--- src/rtl/rs_issue_arbiter.sv ---
// Issue arbiter: round-robin pick of one ready reservation-station entry per
// cycle into a registered issue slot with a valid/ready handshake to execute.

package rs_issue_arbiter_pkg;

  typedef struct packed {
    logic [7:0]  opcode;
    logic [5:0]  dest_tag;
    logic [31:0] src1_val;
    logic [31:0] src2_val;
  } res_st_cell_t;

endpackage

module rs_issue_arbiter
  import rs_issue_arbiter_pkg::*;
#(
  parameter int unsigned NUM_RS = 8,
  parameter int unsigned IDX_W  = $clog2(NUM_RS)
) (
  input  logic                      clk,
  input  logic                      rst,
  input  logic [NUM_RS-1:0]         rs_ready_in,
  input  res_st_cell_t [NUM_RS-1:0] rs_cells_in,
  output logic [NUM_RS-1:0]         issue_grant_out,
  output logic                      exec_valid_out,
  output res_st_cell_t              exec_op_out,
  output logic [IDX_W-1:0]          exec_idx_out,
  input  logic                      exec_ready_in,
  input  logic                      flush_in,
  output logic [31:0]               issued_count_out
);

  typedef enum logic {StEmpty, StFull} slot_state_e;

  slot_state_e      state_q, state_d;
  res_st_cell_t     op_q;
  logic [IDX_W-1:0] idx_q;
  logic [IDX_W-1:0] ptr_q;
  logic [31:0]      count_q;

  logic             load_en;
  logic             accept;
  logic             grant;
  logic             grant_any;
  logic [IDX_W-1:0] grant_idx;
  logic [IDX_W-1:0] cand;

  // Round-robin search: first ready entry at or after ptr_q, wrapping.
  always_comb begin
    grant_any = 1'b0;
    grant_idx = '0;
    cand      = '0;
    for (int unsigned k = 0; k < NUM_RS; k++) begin
      cand = ptr_q + IDX_W'(k);
      if (!grant_any && rs_ready_in[cand]) begin
        grant_any = 1'b1;
        grant_idx = cand;
      end
    end
  end

  // Slot next-state, handshake qualifiers and one-hot grant.
  always_comb begin
    accept          = (state_q == StFull) & exec_ready_in & ~flush_in;
    load_en         = ~rst & ~flush_in & ((state_q == StEmpty) | exec_ready_in);
    grant           = load_en & grant_any;
    issue_grant_out = '0;
    if (grant) issue_grant_out[grant_idx] = 1'b1;
    state_d = state_q;
    if (flush_in) begin
      state_d = StEmpty;
    end else if (grant) begin
      state_d = StFull;
    end else if (accept) begin
      state_d = StEmpty;
    end
  end

  // Slot state, issue payload, round-robin pointer and saturating counter.
  always_ff @(posedge clk) begin
    if (rst) begin
      state_q <= StEmpty;
      op_q    <= '0;
      idx_q   <= '0;
      ptr_q   <= '0;
      count_q <= '0;
    end else begin
      state_q <= state_d;
      if (grant) begin
        op_q  <= rs_cells_in[grant_idx];
        idx_q <= grant_idx;
        ptr_q <= grant_idx + IDX_W'(1);
      end
      if (accept && (count_q != 32'hFFFF_FFFF)) begin
        count_q <= count_q + 32'd1;
      end
    end
  end

  assign exec_valid_out   = (state_q == StFull);
  assign exec_op_out      = op_q;
  assign exec_idx_out     = idx_q;
  assign issued_count_out = count_q;

endmodule

--- config.mk ---
export PLATFORM = asap7
export DESIGN_NAME = rs_issue_arbiter
export DESIGN_NICKNAME = d
export VERILOG_FILES = /design/src/rtl/rs_issue_arbiter.sv
export SDC_FILE = /design/constraint.sdc
export NUM_CORES = 1
export LEC_CHECK = 0
export ABC_CLOCK_PERIOD_IN_PS = 840
export BUFFER_PORTS_ARGS = -buffer_cell BUFx2_ASAP7_75t_R
export CAP_MARGIN = 20
export CORE_AREA = 2 2 24.1 24.3
export CORNER = BC
export CTS_BUF_LIST = BUFx8_ASAP7_75t_R BUFx16f_ASAP7_75t_R
export DETAILED_ROUTE_END_ITERATION = 10
export DIE_AREA = 0 0 26.1 26.3
export GPL_ROUTABILITY_DRIVEN = 0
export PLACE_DENSITY = 0.78
export SLEW_MARGIN = 10
export SYNTH_ARGS = -nofsm -noshare
export SYNTH_HDL_FRONTEND = slang
export SYNTH_SLANG_ARGS = --single-unit
--- constraint.sdc ---
# times in ps, capacitances in fF
create_clock -name clk -period 840 [get_ports clk]
set_input_delay 210 -clock clk [delete_from_list [all_inputs] [get_ports clk]]
set_output_delay 210 -clock clk [all_outputs]
set_load 3 [all_outputs]
# Word level (Yosys, flattened, before mapping)
# Index checks and enable logic that the tools add are counted.
[totals]
reg_bits = 117
inputBits = 636
output_inout_bits = 122
elab_cells = 94
[classes]
add_sub_neg = 9
magnitude_cmp = 10
n_eq_ne = 1
n_mux = 39
bitwise_logic = 9
reduce_logical = 18
[ops]
columns = ["cell", "n"]
rows = [
  ["binary-select mux 78 bit (select 3 bit)", 1],
  ["2-to-1 mux 78 bit", 1],
  ["less-than comparator 3 x 4 -> 1 bit, second input constant", 9],
  ["adder 32 x 1 -> 32 bit, second input constant", 1],
  ["inequality test 32 bit, second input constant", 1],
  ["binary-select mux 1 bit (select 3 bit)", 8],
  ["2-to-1 mux 3 bit", 8],
  ["2-to-1 mux 1 bit", 19],
  ["adder 3 bit, second input constant", 4],
  ["logical AND 1 bit", 9],
  ["2-to-1 mux 8 bit", 1],
  ["zero test 1 bit", 7],
  ["adder 3 x 1 -> 3 bit, second input constant", 2],
  ["adder 3 x 2 -> 3 bit, second input constant", 2],
  ["AND 1 bit", 5],
  ["demux 1 bit (select 3 bit)", 1],
  ["greater-or-equal comparator 3 x 1 -> 1 bit, second input constant", 1],
  ["inverter 1 bit", 3],
  ["nonzero test 2 bit", 1],
  ["OR reduction 2 bit", 1],
  ["bitwise OR 1 bit", 1],
]

# Longest topological paths before layout
# Gate-level depths: netlist (run 1).
[depth]
depth_word = 29
mapped_depth = 14
mapped_depth_nobuf = 10

# Worst setup path before layout (run 1)
# No wires, ideal clock.
[synth_timing]
kind = "input-to-output"
start = "input rs_ready_in[1]"
end = "output issue_grant_out[4]"
t_arrival_ps = 466.5
required_ps = 630.0
path_slack_ps = 163.5
path_stages = 12
path_buffers = 3
path_cell_list = "AND2x2 AOI21x1 AOI211x1 OR4x1 BUFx6f OR5x1 NAND2x1 OR4x1 AND2x2 BUFx2 BUFx2 AND3x1"
[synth_via]
elab_chain_len = 29
elab_cells_between_ends = 53
classes_between = "2 x order compare; 35 x mux; 1 x bitwise; 15 x reduce/logical"
[synth_lines]
columns = ["item", "line", "rtl"]
rows = [
  ["from (decl)", "23", "input logic [NUM_RS-1:0] rs_ready_in,"],
  ["binary-select mux 1 bit (select 3 bit)", "56", "if (!grant_any && rs_ready_in[cand]) begin"],
  ["2-to-1 mux 1 bit (implied by the code)", "56", ""],
  ["2-to-1 mux 1 bit", "56", ""],
  ["zero test 1 bit", "56", ""],
  ["logical AND 1 bit", "56", ""],
  ["2-to-1 mux 1 bit", "56", ""],
  ["zero test 1 bit", "56", ""],
  ["logical AND 1 bit", "56", ""],
  ["[13 not listed]", "-", ""],
  ["zero test 1 bit", "56", ""],
  ["logical AND 1 bit", "56", ""],
  ["2-to-1 mux 3 bit", "56", ""],
  ["less-than comparator 3 x 4 -> 1 bit (implied by the code) or greater-or-equal comparator 3 x 1 -> 1 bit (tied branches)", "69", "if (grant) issue_grant_out[grant_idx] = 1'b1;"],
  ["logical AND 1 bit (implied by the code)", "69", ""],
  ["2-to-1 mux 1 bit (implied by the code)", "69", ""],
  ["demux 1 bit (select 3 bit)", "69", ""],
  ["2-to-1 mux 8 bit (*)", "69", ""],
  ["to (decl)", "25", "output logic [NUM_RS-1:0] issue_grant_out,"],
]
# Every way passes the cells marked *; elsewhere a longest branch is shown, timed or not. The select of a mux whose other input is x is not followed.

# Worst setup path after layout (run 1)
[layout_timing]
start = "input rs_ready_in[1]"
end = "output issue_grant_out[5]"
# Same word-level chain as after synthesis.

==> metrics.cfg, run 1 <==
[global_route]
grt-ovfl-total=0
vias_in_the_first_global_route=18030
maximum_number_of_pins_on_one_net_before_global_route_repair=151
globalRouteTotalUtil=0.1430
wire_length_of_the_first_global_routing_pass_um=11930

[cts]
tritoncts.num_buffers=17
cts_buffer_depth=2
clock_tree_from_tritoncts=done
worst_skew_pair.late_latency_ps=61
cts_hold_buf=0
post-cts-setup-buffers=0
cts-htree-levels=4
worst_setup_hold_path_clk_slew_ps=9
cts-resized-gates=0
tritoncts_num_sinks=117
cts_root_buf=BUFx8

[detailed_routing]
routedWlPerCell_um=3.517
postRouteAntennaNets=0
initial_drt_markers=629
viasPerCell=8.500
detail_route.drc_violations=0
route.final.wire_length_um=8695
drt_pre_antenna_iters=7
via_count=21010

[setup_path]
worst-endpoint-required_ps=630
worst-r2r-setup-slack_ps=235
crit_path_buffers_inverters=2
setup.worst_path.end_class=primary output
ff2ff_path_depth=13
startpoint_type=input port
crit_arrival_ps=514
timing_worst_setup_path_type=input port to primary output
r2r_start=ptr_q[0]
worst_setup_path_endpoint=issue_grant_out[5]
cell_family_contributing_the_most_delay_on_the_critical_path=simple AND/OR/NAND/NOR gates
worstSetupPathDepth=11
critPathSlowestCell=OR4x1
worst_setup_path_startpoint=rs_ready_in[1]
worst-path-max-fanout=30
crit_path_max_incr_delay_ps=55
cp_cell_sequence=BUFx2 -> AND2x2 -> AOI21x1 -> AOI211x1 -> OR4x1 -> OR5x1 -> NAND2x1 -> OR4x1 -> AND2x2 -> AND3x1 -> BUFx2
reg2reg_to=exec_op_out[61]

[timing]
setup_viol=0
hold_viol_final=0
min_period_ps=724.3
finalCritPeriodShare=0.8623
max-slew-margin-rel=-0.05518
worst_clock_skew_ps=6.431
fmax_mhz=1381
rsz0062_at_grt=no
setup_tns_ps=0
slew_viol_final=35
worst-slew-pin-transition_ps=337.7
setup_ws_ps=115.7

[yosys]
syn_area_um2=179.4
netlist.area_leader.share=0.1902
netlist.top_cell.by_area=DFFHQNx1
synth_warnings=1
synth_cell_types=38
synth_area_per_cell_um2=0.1064
post_synthesis_net_count=2322
number_of_register_bits_inferred_by_synthesis=117
postSynthCellCount=1686
synth-seq-area-share=0.1902
post_synth_main_area_contributors=DFFHQNx1 19%, AND3x1 16%, OA21x2 14%
postSynth.topFlopCell=DFFHQNx1
async_reset_ff_frac=0

[place]
post-place-ws_ps=115.3
dp_hpwl_um=6856
port_buffers=757

[final_layout]
sequential_cell_area_um2=34.12
diodes=0
multi_input_comb_area_um2=125.2
finalNetCount=2931
final_layout_size_suffix_gt1_frac=0.5256
layout_common_cells=757 x BUFx2, 336 x AND3x1, 242 x OA21x2, 242 x AO21x1, 128 x INVx1
mostFrequentLayoutCell=BUFx2
final.fill_count=2500
synthToLayoutAreaGrowth_pct=31.78

[floorplanning]
dieHeight_um=26.30
initial_utilization=0.3678
area_of_the_placeable_core_um2=487.8
die-area_um2=686.4
placementRows=82
die_width_um=26.10
io_count=758

[flow_run]
cap_viol_max_count=0

[run_status]
status=finished with violations
violations=max-slew violations

[min_path]
holdCritPathClass=register to register

## layout make-up
type	instances	share of cell area
Inverter	130	0.02417
Sequential cell	117	0.1443
Clock inverter	12	0.006228
Clock buffer	20	0.02652
Multi-Input combinational cell	1250	0.5296
Timing Repair Buffer	779	0.2490
Tap cell	164	0.02023
## layer usage
| metal | global-route usage | up-vias | wire (um) |
|---|---|---|---|
| M7 | 0 | - | 0 |
| M6 | 0 | 0 | 2 |
| M5 | 0.07788 | 8 | 802 |
| M4 | 0.09993 | 546 | 1749 |
| M3 | 0.2529 | 2387 | 3611 |
| M2 | 0.2800 | 10640 | 2529 |
| M1 | - | 7426 | - |
## worst min-delay path by stage
| stage | startpoint | endpoint | slack (ps) | cells after the start |
|---|---|---|---|---|
| 2_1_floorplan | issued_count_out[10] | issued_count_out[10] | 37 | 1 |
| 3_3_place_gp | issued_count_out[10] | issued_count_out[10] | 39 | 1 |
| 3_5_place_dp | issued_count_out[10] | issued_count_out[10] | 40 | 1 |
| 4_1_cts | issued_count_out[10] | issued_count_out[10] | 40 | 1 |
| 5_1_grt | issued_count_out[10] | issued_count_out[10] | 42 | 1 |
| 6_report | issued_count_out[10] | issued_count_out[10] | 40 | 1 |
## through the flow
stage	cells	util	hold slack, ps	area (um2)
after global routing	2472	0.4847	42.15	236.4
after floorplan	1686	-	37.35	179.4
final	2472	0.4847	39.95	236.4
after global placement	2435	0.4655	38.67	227.1
after CTS	2467	0.4814	40.03	234.8
after detailed placement	2435	0.4655	39.60	227.1
## cell families after synthesis
group | share of synthesized area
xor+xnor | 0.01528
simple gates | 0.2710
flops | 0.1902
buf+inv | 0.1122
compound gates | 0.4113
## registers in the layout, summed over array words and instances (netlist names)
register,flops
ptr_q,3
issued_count_out,32
exec_valid_out,1
exec_idx_out,3
exec_op_out,78
## cells in the mapped netlist (2+ instances only)
cell type,number
OA211x2,93
OAI21x1,16
AOI21x1,4
OR2x2,9
BUFx3,15
DFFHQNx1,117
INVx1,128
AND2x4,2
AO211x2,2
BUFx2,167
OA31x2,2
AO221x1,81
AND3x1,336
OA21x2,242
BUFx6f,4
AOI211x1,7
AND2x2,26
NOR2x1,10
XNOR2x2,16
NOR3x1,8
OR4x1,10
INVx2,2
BUFx4f,3
AO21x1,242
OR3x1,97
OR5x1,9
NAND2x1,27
Power of run 1 is left out: the tool's default activity adds up to more than one toggle a clock period on the data nets, which glitch-free logic cannot reach.
==> run 2, diff against run 1 <==
BUFFER_PORTS_ARGS = unset   (was -buffer_cell BUFx2_ASAP7_75t_R)
DONT_BUFFER_PORTS = 1   (was unset)
PLACE_DENSITY = 0.63   (was 0.78)
==> run 2 against run 1 <==
Net effect: the run still ends with max-slew violations unresolved; clock skew down 1.7 ps; wire length down 11%; highest routed layer is now M5; non-clock buffer count down 756; via count down 17%.
==> metrics.cfg, run 2 (synthesis gave the netlist of run 1 again) <==
[place]
post_dp_cell_area_um2=172.0  ; was 227.1 um2
dp_hpwl_um=6038  ; was 6856 um
placed_cells=1683  ; was 2435
port_buffers=0  ; was 757

[setup_path]
worst_setup_path_startpoint=rs_ready_in[1]  ; unchanged
setup.worst_path.end_class=primary output  ; unchanged
worst-path-max-fanout=27  ; was 30
startpoint_type=input port  ; unchanged
crit_arrival_ps=524  ; was 514 ps
timing_worst_setup_path_type=input port to primary output  ; unchanged
ff2ff_path_depth=12  ; was 13
r2r_start=ptr_q[0]  ; unchanged
worst-endpoint-required_ps=630  ; about the same

[floorplanning]
area_of_the_placeable_core_um2=487.8  ; unchanged
placementRows=82  ; unchanged
dieHeight_um=26.30  ; unchanged
io_count=758  ; unchanged
die_width_um=26.10  ; unchanged
initial_utilization=0.3678  ; unchanged
die-area_um2=686.4  ; unchanged

[run_status]
violations=max-slew violations  ; unchanged
status=finished with violations  ; unchanged

[final_layout]
finalNetCount=2175  ; was 2931
post-route-cell-area_um2=179.0  ; was 236.4 um2
mostFrequentLayoutCell=AND3x1  ; was BUFx2
flip_flop_count_of_the_largest_register_after_layout=78  ; unchanged
final_layout_size_suffix_gt1_frac=0.2934  ; was 0.5256
synthToLayoutAreaGrowth_pct=-0.2034  ; was 31.78%
diodes=0  ; unchanged
layout_common_cells=336 x AND3x1, 242 x OA21x2, 242 x AO21x1  ; was 757 x BUFx2, 336 x AND3x1, 242 x OA21x2, 242 x AO21x1, 128 x INVx1
non_filler_instance_count_after_layout=1715  ; was 2472

[flow_run]
cap_viol_max_count=0  ; unchanged

[global_route]
m3_usage=0.2217  ; was 0.2529
vias_in_the_first_global_route=14550  ; was 18.03k
top_usage_layer=M2  ; unchanged
global_route.usage.m2=0.2299  ; was 0.2800
wire_length_of_the_first_global_routing_pass_um=10390  ; was 11930 um
maximum_number_of_pins_on_one_net_before_global_route_repair=130  ; was 151
globalRouteTotalUtil=0.1250  ; was 0.1430
grt-ovfl-total=0  ; unchanged
m4_track_usage_gr=0.09919  ; was 0.09993

[timing]
finalCritPeriodShare=0.8742  ; was 0.8623
setup_tns_ps=0  ; unchanged
worst_clock_skew_ps=4.683  ; was 6.431 ps
max-slew-margin-rel=-0.1387  ; was -0.05518
rsz0062_at_grt=no  ; unchanged
slew_viol_final=34  ; was 35
fmax_mhz=1362  ; was 1381 MHz
min_period_ps=734.3  ; was 724.3 ps
worst-slew-pin-transition_ps=364.4  ; was 337.7 ps
hold_viol_final=0  ; unchanged
setup_viol=0  ; unchanged

[detailed_routing]
viasPerCell=10.14  ; was 8.500
via_count=17390  ; was 21.01k
drt_pre_antenna_iters=5  ; was 7
initial_drt_markers=570  ; was 629
postRouteAntennaNets=0  ; unchanged
routedWlPerCell_um=4.492  ; was 3.517 um
route.final.wire_length_um=7703  ; was 8695 um
detail_route.drc_violations=0  ; unchanged

[min_path]
holdCritPathClass=register to register  ; unchanged
hold_wc_startpoint=issued_count_out[10]  ; unchanged
whs_path_depth=1  ; unchanged

[cts]
cts_hold_buf=0  ; unchanged
worst_setup_hold_path_clk_slew_ps=9  ; about the same
cts-htree-levels=4  ; unchanged
post-cts-setup-buffers=0  ; unchanged
cts-resized-gates=0  ; unchanged
tritoncts.num_buffers=17  ; unchanged
worst_skew_pair.late_latency_ps=60  ; was 61 ps
tritoncts_num_sinks=117  ; unchanged
cts_root_buf=BUFx8  ; unchanged
cts_buffer_depth=2  ; unchanged
clock_tree_from_tritoncts=done  ; unchanged

-- run 2: cell count changes in the layout (fill, tap and decap cells not counted), moves of 4 or more --
cell | before | now
INVx6 | 7 | 0
BUFx8 | 1 | 5
BUFx2 | 757 | 0
BUFx6f | 10 | 5
BUFx3 | 7 | 17
BUFx16f | 24 | 17
-- run 2: layout make-up --
cell class,count,area [um2]
Clock buffer,21,6.007
Clock inverter,10,0.6707
Fill cell,2374,308.7
Inverter,130,5.715
Multi-Input combinational cell,1250,125.2
Sequential cell,117,34.12
Tap cell,164,4.782
Timing Repair Buffer,23,2.537
-- run 2: path summary, 6_finish.rpt --
check             slack [ps]              endpoint
setup / recovery         106    issue_grant_out[7]
hold / removal            41  issued_count_out[10]
setup reg to reg         186       exec_op_out[50]
hold reg to reg           41  issued_count_out[10]
-- run 2: stage by stage --
stage               hold slack (ps)  setup WS, ps    util
finish                        40.76         105.7  0.3670
global route                  43.44         96.89  0.3670
CTS                           40.50         112.5  0.3664
detailed placement            40.26         112.1  0.3527
global placement              40.21         112.9  0.3527
floorplan                     37.35         163.5       -
-- run 2: layer usage --
layer,vias to the layer above,part of all wire,wire (um)
M6,0,0,0
M4,470,0.21,1648
M2,8893,0.28,2138
M7,-,0,0
M5,0,0.098,752
M3,2117,0.41,3164
M1,5912,-,-
-- run 2: worst max-delay path, cell delays in order --
cell      delay, ps
AND2x2           12
AOI21x1          18
AOI211x1         30
OR4x1            55
NOR3x2           19
OAI21x1          54
NAND2x2          66
AND2x2           27
AND2x2           20
Power of run 2 is left out for the same reason.
